==> src/rtl/adsr_pkg.sv <==
// Shared state codes, widths and step helper for the ADSR envelope generator.
// Optional build macro ADSR_EXP_EN selects exponential decay/release steps.
package adsr_pkg;

    localparam int ACC_W = 16;
    localparam int ENV_W = 8;

    typedef enum logic [2:0] {
        ST_IDLE    = 3'd0,
        ST_ATTACK  = 3'd1,
        ST_DECAY   = 3'd2,
        ST_SUSTAIN = 3'd3,
        ST_RELEASE = 3'd4
    } adsr_state_e;

`ifdef ADSR_EXP_EN
    // Step proportional to the current level; never 0 unless the rate itself is 0.
    function automatic logic [ACC_W-1:0] exp_step(input logic [7:0] inc,
                                                  input logic [ENV_W-1:0] lvl);
        logic [15:0] prod;
        logic [ACC_W-1:0] step;
        prod = 16'(inc) * 16'(lvl);
        step = {8'h00, prod[15:8]};
        if ((inc != 8'h00) && (prod[15:8] == 8'h00)) begin
            step = 16'h0001;
        end
        return step;
    endfunction
`endif

endpackage

==> src/rtl/adsr_tick_gen.sv <==
// Envelope-rate prescaler: one-cycle tick every PRESCALE clocks.
module adsr_tick_gen #(
    parameter int PRESCALE   = 256,
    parameter int PRESCALE_W = 8
) (
    input  logic clk,
    input  logic rst,
    output logic tick
);

    localparam logic [PRESCALE_W-1:0] LAST = PRESCALE_W'(PRESCALE - 1);

    logic [PRESCALE_W-1:0] cnt_q;
    logic [PRESCALE_W-1:0] cnt_d;

    assign tick = (cnt_q == LAST);

    always_comb begin
        cnt_d = cnt_q + PRESCALE_W'(1);
        if (tick) begin
            cnt_d = '0;
        end
    end

    always_ff @(posedge clk) begin
        if (rst) begin
            cnt_q <= '0;
        end else begin
            cnt_q <= cnt_d;
        end
    end

endmodule

==> src/rtl/adsr_env.sv <==
// ADSR envelope generator: gate edge detect, phase FSM and 16-bit accumulator.
// Define ADSR_EXP_EN for exponential decay/release steps (linear otherwise).
module adsr_env
    import adsr_pkg::*;
#(
    parameter int PRESCALE   = 256,
    parameter int PRESCALE_W = 8
) (
    input  logic             clk,
    input  logic             rst,
    input  logic             trig,
    input  logic [7:0]       adsr_ai,
    input  logic [7:0]       adsr_di,
    input  logic [7:0]       adsr_s,
    input  logic [7:0]       adsr_ri,
    output logic [ENV_W-1:0] env,
    output logic             env_active,
    output logic [2:0]       env_state
);

    logic tick;

    adsr_tick_gen #(
        .PRESCALE  (PRESCALE),
        .PRESCALE_W(PRESCALE_W)
    ) u_tick_gen (
        .clk (clk),
        .rst (rst),
        .tick(tick)
    );

    adsr_state_e      state_q, state_d;
    logic [ACC_W-1:0] acc_q, acc_d;
    logic             gate_q, gate_d;

    logic             rise, fall;
    logic [ACC_W-1:0] target;
    logic [ACC_W-1:0] dec_step, rel_step;
    logic [ACC_W:0]   att_sum, dec_diff;

`ifdef ADSR_EXP_EN
    assign dec_step = exp_step(adsr_di, acc_q[15:8]);
    assign rel_step = exp_step(adsr_ri, acc_q[15:8]);
`else
    assign dec_step = {8'h00, adsr_di};
    assign rel_step = {8'h00, adsr_ri};
`endif

    assign rise     = trig & ~gate_q;
    assign fall     = ~trig & gate_q;
    assign target   = {adsr_s, 8'h00};
    assign att_sum  = {1'b0, acc_q} + {9'h000, adsr_ai};
    assign dec_diff = {1'b0, acc_q} - {1'b0, dec_step};

    always_comb begin
        state_d = state_q;
        acc_d   = acc_q;
        gate_d  = trig;
        // A gate edge takes priority over the tick: phase change only, level kept.
        if (rise || fall) begin
            if (rise && (state_q == ST_IDLE || state_q == ST_RELEASE)) begin
                state_d = ST_ATTACK;
            end
            if (fall && (state_q == ST_ATTACK || state_q == ST_DECAY ||
                         state_q == ST_SUSTAIN)) begin
                state_d = ST_RELEASE;
            end
        end else if (tick) begin
            case (state_q)
                ST_ATTACK: begin
                    if (att_sum[16] || (att_sum[15:0] == 16'hFFFF)) begin
                        acc_d   = 16'hFFFF;
                        state_d = ST_DECAY;
                    end else begin
                        acc_d = att_sum[15:0];
                    end
                end
                ST_DECAY: begin
                    if (dec_diff[16] || (dec_diff[15:0] <= target)) begin
                        acc_d   = target;
                        state_d = ST_SUSTAIN;
                    end else begin
                        acc_d = dec_diff[15:0];
                    end
                end
                ST_SUSTAIN: acc_d = target;
                ST_RELEASE: begin
                    if (acc_q <= rel_step) begin
                        acc_d   = '0;
                        state_d = ST_IDLE;
                    end else begin
                        acc_d = acc_q - rel_step;
                    end
                end
                default: acc_d = '0;
            endcase
        end
    end

    always_ff @(posedge clk) begin
        if (rst) begin
            state_q <= ST_IDLE;
            acc_q   <= '0;
            gate_q  <= 1'b0;
        end else begin
            state_q <= state_d;
            acc_q   <= acc_d;
            gate_q  <= gate_d;
        end
    end

    assign env        = acc_q[15:8];
    assign env_active = (state_q != ST_IDLE);
    assign env_state  = state_q;

endmodule

==> config.mk <==
export PLATFORM = asap7
export DESIGN_NAME = adsr_env
export DESIGN_NICKNAME = d
export VERILOG_FILES = /design/src/rtl/adsr_pkg.sv /design/src/rtl/adsr_tick_gen.sv /design/src/rtl/adsr_env.sv
export SDC_FILE = /design/constraint.sdc
export NUM_CORES = 1
export LEC_CHECK = 0
export BUFFER_PORTS_ARGS = -buffer_cell BUFx2_ASAP7_75t_R
export CORE_MARGIN = 2
export CORE_UTILIZATION = 40
export CORNER = TC
export CTS_CLUSTER_SIZE = 10
export DETAILED_ROUTE_END_ITERATION = 10
export PLACE_DENSITY_LB_ADDON = 0.25
export REMOVE_ABC_BUFFERS = 1
export SYNTH_ARGS = -nofsm -noshare
export SYNTH_HDL_FRONTEND = slang
export SYNTH_SLANG_ARGS = --single-unit
==> constraint.sdc <==
# times in ps, capacitances in fF
create_clock -name clk -period 640 [get_ports clk]
set_clock_uncertainty 15 [all_clocks]
set_input_delay 32 -clock clk [delete_from_list [all_inputs] [get_ports clk]]
set_output_delay 32 -clock clk [all_outputs]
set_load 2 [all_outputs]
Yosys cells after proc, flatten, opt, wreduce, memory -nomap -nowiden
Cells that the tools add are included.

Add/subtract/negate cells: 4. Reduce and logical (&&, ||, !) cells: 15. $lt $le $gt $ge: 2. Eq/ne operators: 10. Bitwise operators: 5. Muxes and demuxes: 12.

Operator list (number): 16-bit case mux with 4 select lines (1); 16-bit 2-to-1 mux (3); 3-bit 2-to-1 mux (7); 16-bit by 8-bit adder with 17-bit output (1); 16-bit by 8-bit subtractor with 17-bit output (1); 16-bit == test (second input constant) (1); 16-bit <= comparator (1); 16-bit by 8-bit <= comparator with 1-bit output (1); 16-bit by 8-bit subtractor with 16-bit output (1); 3-bit by 2-bit != test with 1-bit output (second input constant) (3); 3-bit case mux with 3 select lines (1); 8-bit by 1-bit adder with 8-bit output (second input constant) (1); 8-bit == test (second input constant) (1); 3-bit by 2-bit == test with 1-bit output (second input constant) (2); 1-bit logical OR (6); 6-bit AND reduction (1); 4-bit nonzero test (1); 3-bit by 1-bit == test with 1-bit output (second input constant) (1); 3-bit == test (second input constant) (1); 3-bit logical NOT (1); 3-bit by 1-bit != test with 1-bit output (second input constant) (1); 1-bit inverter (3); 3-bit nonzero test (1); 1-bit AND (2); other kinds (4) (5).

Bits of input ports: 35. Output and inout port bits: 12. Bits in registers: 28. Word-level logic and storage cells: 52.

Depth between registers and ports, before layout
Gate-level depths: netlist of the first run.

Depth in word-level cells: 7. Depth in mapped cells: 17. Mapped depth without buffers: 16.

Cells and area by module
Synthesis of the first run repeated with hierarchy kept, for this count alone.

Cells, all modules: 523. Area total of the unflattened synthesis: 61.353 um2.

By module, submodules not included: adsr_env (cells an instance 492, area each 56.716 um2, sequential area each 5.832 um2, instances 1); adsr_tick_gen (cells an instance 31, area each 4.636 um2, sequential area each 2.333 um2, instances 1).

Worst setup path after synthesis of the first run
No wires, ideal clock.

Path kind: reg2reg. From: reg acc_q[1]. To: reg acc_q[2]. Buffers on the path: 2. Stages on the path, launching flop included: 15. Clock period less this slack: 572.4 ps. Path slack: 67.6 ps. Data arrival time: 536.9 ps. Setup time: 20.5 ps. Required time: 604.5 ps. Cells stage by stage: DFFHQNx1 > FAx1 > INVx1 > MAJx2 > OA21x2 > OR3x1 > BUFx6f > AND5x1 > OR5x1 > OR5x1 > OR5x1 > AND2x4 > BUFx12f > OR3x1 > AOI221x1.

Cells in the longest elaborated chain, start to end: 5. Elaborated cells on any way between the ends: 12. Those cells by class: add/sub (3); order compare (2); eq/ne (1); mux (4); reduce/logical (2).

RTL lines: start, declared (line adsr_env.sv:33) `logic [ACC_W-1:0] acc_q, acc_d;`; start signal, assigned (line adsr_env.sv:103) `acc_q <= '0;`; start signal, assigned (line adsr_env.sv:107) `acc_q <= acc_d;`; 16-bit by 8-bit subtractor with 17-bit output or 16-bit by 8-bit adder with 17-bit output (tied branches) (line adsr_env.sv:53, adsr_env.sv:52); 16-bit <= comparator or 16-bit == test (tied branches) (line adsr_env.sv:79, adsr_env.sv:71); 1-bit logical OR (on tied branches) (line adsr_env.sv:79, adsr_env.sv:71); 16-bit 2-to-1 mux (on tied branches) (line adsr_env.sv:79, adsr_env.sv:71); 16-bit case mux with 4 select lines (*) (line adsr_env.sv:69) `case (state_q)`.

Every way passes the cells marked *; elsewhere a longest branch is shown, timed or not. A chain may end at the register's enable or synchronous reset.

Worst setup path in the final report of the first run
From: reg acc_q[0]. To: reg acc_q[8].

The elaborated chain is that of the path after synthesis.

==> impl_metrics.json, run 1 <==
{
  "status": "finished, final reports clean",
  "gr-total-overflow": 0,
  "timing.critical_path.arrival_ps": 624,
  "drive_above_1_share": 0.463,
  "cts_tree": "done",
  "instances_no_fill": 624,
  "chipWidth_um": 16.5,
  "clock_tree.buffer_depth": 2,
  "yosysTopAreaCell": "DFFHQNx1",
  "layout.cells.most_common_list": "BUFx2 (48), XNOR2x2 (45), INVx1 (42)",
  "cell_at_the_slowest_stage_of_the_critical_path": "DFFHQNx1",
  "fin_tns_setup_ps": 0,
  "relSlewSlack": 0.477,
  "synth_top_cells_by_area": "DFFHQNx1 (13%), XNOR2x2 (11%), OA21x2 (5.4%)",
  "cp-end-kind": "flip-flop",
  "report.final.slew_viol_count": 0,
  "synth_top_cell_area_share": 0.130,
  "most_frequent_standard_cell_in_the_layout_excluding_fill_and_tap_cells": "BUFx2",
  "synth-seq-cells": 28,
  "start_util": 0.415,
  "setup_violations": 0,
  "grt_first_pass_wirelength_um": 2260,
  "placement_rows": 45,
  "grt.total_usage": 0.0620,
  "clock_root_buffer": "BUFx4",
  "path_common_cell": "OR5x1",
  "power_density_mw_per_mm2": 1930,
  "timing.critical_path.slowest_cell_delay_ps": 82,
  "whs_ps": 2.40,
  "achievable_freq_mhz": 1700,
  "cts.clk_slew.worst_paths_ps": 32,
  "m2_length_um": 595,
  "antenna_cells_inserted": 0,
  "timing.critical_path.from_type": "flip-flop",
  "drc_violation_count_after_routing": 0,
  "critical_path.cell_chain": "AND2x2 -> FAx1 -> INVx1 -> MAJx2 -> OA21x2 -> OR3x1 -> AND5x1 -> OR5x1 -> OR5x1 -> OR5x1 -> NAND2x1 -> AND5x1 -> OR3x1",
  "htreeDepth": 1,
  "tritoncts.num_buffers": 3,
  "totalWireLength_um": 1450,
  "port_buffer_count": 46,
  "synthesis.area_um2": 62.9,
  "worst_ir_drop_vdd_v": 0.000634,
  "area_delta_synth_final_pct": 5.10,
  "detail_route.first_pass.iterations": 4,
  "finalNetCount": 576,
  "synth_cell_types": 41,
  "timing.final.hold_violations": 0,
  "clkLatencyLatePin_ps": 60,
  "design.core.area_um2": 152,
  "yosysWarningCount": 1,
  "critical_path_peak_fanout": 8,
  "syn-instance-count": 521,
  "detailroute.wirelength.m4_um": 119,
  "synth_sequential_area_ratio": 0.130,
  "fp.dieArea_um2": 273,
  "num_io_pins": 47,
  "final_core_util": 0.436,
  "first_global_vias": 4340,
  "tightest_hold_check_type": "in -> reg",
  "routed_via_density": 7.75,
  "post-place-cells": 618,
  "class_of_the_most_critical_setup_path": "reg -> reg",
  "number_of_violations_of_the_max_capacitance_limit": 0,
  "drt-initial-drc-count": 145,
  "place_ws_ps": 52.6,
  "m3RoutedLength_um": 700,
  "crit_required_ps": 675,
  "final_antenna_net_count": 0,
  "dp_hpwl_um": 1120,
  "setup_slack_ps": 50.6,
  "route.vias.total": 4833,
  "wl_per_cell_um": 2.33,
  "synth_area_per_cell_um2": 0.121,
  "grt_start_max_net_pins": 35,
  "top_layer": "M5",
  "cts_num_sinks": 28,
  "fraction_of_the_cycle_the_final_worst_path_needs": 0.921,
  "final.min_clock_period_ps": 589,
  "rsz0062_at_grt": "no",
  "post-cts-setup-buffers": 0,
  "routabilityCongestion": 0.556,
  "fp.dieH_um": 16.5,
  "leakage_nw": 63.0,
  "cpLargestDelayFamily": "simple AND/OR/NAND/NOR gates",
  "cp.buffers_inverters": 1,
  "tightestPinTransition_ps": 167
}
==> cell families (layout without fill, tap and decap cells) <==
kind of cell | Yosys count | in the layout | synth area share
adders and majority gates | 25 | 25 | 0.0591
and+or+nand+nor | 178 | 178 | 0.264
xor gates and xnor gates | 67 | 67 | 0.171
buffers and inverters | 88 | 101 | 0.0914
AOI/OAI and AO/OA | 135 | 135 | 0.285
DFF | 28 | 28 | 0.130
==> path summary, 6_finish.rpt <==
path	start	end	slack, ps	depth (start not counted)
min	adsr_di[0]	acc_q[0]	2	4
max reg2reg	acc_q[0]	acc_q[8]	51	13
min reg2reg	u_tick_gen.cnt_q[3]	u_tick_gen.cnt_q[3]	50	2
max	acc_q[0]	acc_q[8]	51	13
==> report_power, final <==
part / leakage [nW] / switching [mW] / internal [mW]
clock: 0.435 / 0.0189 / 0.00931
combinational: 56.4 / 0.0230 / 0.0213
sequential: 6.16 / 0.00208 / 0.0530
total: 63.0 / 0.0440 / 0.0836
==> final cells by class <==
cell class              instances  area (um^2)
fillers                       800         85.5
multi-input cells             405         49.0
flip-flops and latches         28         8.16
repair buffers                 55         4.11
well taps                      90         2.62
inverters                      42         1.84
clock buffers                   3        0.306
clock inverters                 1       0.0729
==> routing by layer <==
metal	vias to the layer above	GRT usage
M7	-	0
M6	0	0
M5	0	0.0155
M4	28	0.0142
M3	274	0.126
M2	2662	0.143
M1	1869	-
==> worst min-delay path, cell delays in order <==
cell and delay [ps]:
BUFx2 19, INVx1 9, AO21x1 18, AOI221x1 14
==> synthesized netlist by cell type, drive strengths merged <==
cell     n
AND2    30
AND3    37
AND4     8
AND5    11
AO21    19
AO211    1
AO22     3
AO221   11
AO222    1
AO31     5
AO33     1
AOI21   14
AOI211  10
AOI221   9
BUF     46
DFFHQN  28
FA       6
INV     42
MAJ     19
NAND2   21
NOR2    10
NOR3     3
OA21    33
OA211   10
OA221    1
OA31     5
OAI21   11
OAI22    1
OR2     16
OR3     33
OR4      3
OR5      6
XNOR2   45
XOR2    22
==> sequential cells by signal (all words and copies together) (netlist names) <==
name and cells:
gate_q 1, env_state 3, u_tick_gen.cnt_q 8, acc_q 16
==> per-stage QoR <==
step | power, mW | instance area, um^2
finish | 0.128 | 66.1
detailed placement | 0.102 | 65.6
floorplan | 0.0884 | 59.0
global route | 0.132 | 66.1
CTS | 0.128 | 66.1
global placement | 0.102 | 65.6
==> what timing repair did <==
item | 4_1_cts | 5_1_grt
resized for setup | 0 | 0
hold endpoints to repair | 1 | 0
hold buffers | 2 | 0
(Power assumes the default switching activity.)
==> run 2: changes to the inputs <==
Settings changed: CELL_PAD_IN_SITES_DETAIL_PLACEMENT set to 0, CELL_PAD_IN_SITES_GLOBAL_PLACEMENT set to 2, CORE_MARGIN 2 to unset, CORE_UTILIZATION 40 to 39.
==> impl_metrics.json, run 2 (synthesis gave the netlist of run 1 again) <==
{
  "cts_tree": "done",
  "detailroute.wirelength.m4_um": 85,
  "achievable_freq_mhz": 1720,
  "critical_path_peak_fanout": 19,
  "port_buffer_count": 46,
  "tightestPinTransition_ps": 167,
  "report.final.slew_viol_count": 0,
  "timing.critical_path.from_type": "flip-flop",
  "class_of_the_most_critical_setup_path": "reg -> reg",
  "detail_route.first_pass.iterations": 4,
  "postCtsResizedCells": 0,
  "power_density_mw_per_mm2": 1940,
  "htreeDepth": 1,
  "layout.cells.most_common_list": "BUFx2 (48), XNOR2x2 (45), INVx1 (42)",
  "drc_violation_count_after_routing": 0,
  "setup_slack_ps": 59.9,
  "totalWireLength_um": 1460,
  "setup_violations": 0,
  "m3RoutedLength_um": 733,
  "finalNetCount": 577,
  "final.min_clock_period_ps": 580,
  "timing.critical_path.arrival_ps": 610,
  "tritoncts.num_buffers": 3,
  "drive_above_1_share": 0.464,
  "fp.dieArea_um2": 216,
  "most_frequent_standard_cell_in_the_layout_excluding_fill_and_tap_cells": "BUFx2",
  "antenna_cells_inserted": 0,
  "drt-initial-drc-count": 121,
  "number_of_violations_of_the_max_capacitance_limit": 0,
  "tightest_hold_check_type": "in -> reg",
  "chipWidth_um": 14.7,
  "design.core.area_um2": 157,
  "wl_per_cell_um": 2.33,
  "area_delta_synth_final_pct": 5.43,
  "rsz0062_at_grt": "no",
  "timing.final.hold_violations": 0,
  "placement_rows": 46,
  "clkLatencyLatePin_ps": 60,
  "grt.total_usage": 0.0827,
  "first_global_vias": 4425,
  "grt_start_max_net_pins": 35,
  "cts_num_sinks": 28,
  "m2_length_um": 614,
  "reg2reg_setup_slack_ps": 60,
  "worst_ir_drop_vdd_v": 0.000930,
  "cp-end-kind": "flip-flop",
  "fraction_of_the_cycle_the_final_worst_path_needs": 0.906,
  "final_antenna_net_count": 0,
  "grt_first_pass_wirelength_um": 2270,
  "dp_hpwl_um": 1110,
  "cts.clk_slew.worst_paths_ps": 32,
  "gr-total-overflow": 0,
  "fin_tns_setup_ps": 0,
  "fp.dieH_um": 14.7,
  "routabilityCongestion": 0.556,
  "num_io_pins": 47,
  "leakage_nw": 63.4,
  "routed_via_density": 7.71,
  "clock_tree.buffer_depth": 2,
  "crit_required_ps": 670,
  "clock_root_buffer": "BUFx4",
  "status": "finished, final reports clean",
  "relSlewSlack": 0.477,
  "start_util": 0.401,
  "place_ws_ps": 63.1,
  "most_flop_heavy_register": "acc_q",
  "route.vias.total": 4837,
  "largest_register_ffs": 16
}
run 2: changes by cell type in the layout (fill, tap and decap cells not counted):
cell	delta
BUFx6f	+1
run 2: path summary, 6_finish.rpt:
kind | from | to | cells past startpoint
worst max-delay path | acc_q[0] | acc_q[0] | 13
worst min-delay path | adsr_di[0] | acc_q[0] | 4
worst max register to register | acc_q[0] | acc_q[0] | 13
worst min register to register | u_tick_gen.cnt_q[3] | u_tick_gen.cnt_q[3] | 2
run 2: routing by layer:
layer | up-vias | share of wire | GRT usage
M6 | 0 | 0 | 0
M2 | 2735 | 0.42 | 0.192
M4 | 36 | 0.058 | 0.0181
M7 | - | 0 | 0
M3 | 195 | 0.50 | 0.175
M5 | 0 | 0.019 | 0.0112
M1 | 1871 | - | -
run 2: area by class of cell:
| cell class | instances | area [um^2] |
|---|---|---|
| clock inverters | 1 | 0.0729 |
| repair buffers | 56 | 4.26 |
| flip-flops and latches | 28 | 8.16 |
| fillers | 856 | 90.7 |
| multi-input cells | 405 | 49.0 |
| well taps | 92 | 2.68 |
| inverters | 42 | 1.84 |
| clock buffers | 3 | 0.306 |
run 2: what timing repair did:
item	CTS	global route
setup buffers	0	0
setup endpoints to repair	0	0
hold buffers	2	0
hold endpoints to repair	1	0
run 2: through the flow:
step | cell area (um^2) | power (mW) | cells | util | hold slack, ps
finish | 66.3 | 0.128 | 627 | 0.422 | 2.87
global route | 66.3 | 0.133 | 627 | 0.422 | 3.85
CTS | 66.3 | 0.129 | 627 | 0.422 | 0.962
detailed placement | 65.8 | 0.102 | 621 | 0.419 | 50.8
global placement | 65.8 | 0.102 | 621 | 0.419 | 50.0
floorplan | 59.0 | 0.0884 | 475 | - | 12.7
run 2: power by group:
group / switching (mW) / total (mW) / internal [mW]
logic: 0.0232 / 0.0445 / 0.0213
registers: 0.00210 / 0.0551 / 0.0530
clock network: 0.0194 / 0.0288 / 0.00932
total: 0.0447 / 0.128 / 0.0836
run 2: worst max-delay path, cell delays in order (launching register included):
cell      delay [ps]
DFFHQNx1          81
AND2x2            37
FAx1              29
INVx1             17
MAJx2             32
OA21x2            32
OR3x1             45
AND5x1            32
OR5x1             52
OR5x1             47
OR5x1             50
AND2x4            39
OR3x1             37
AOI221x1          16
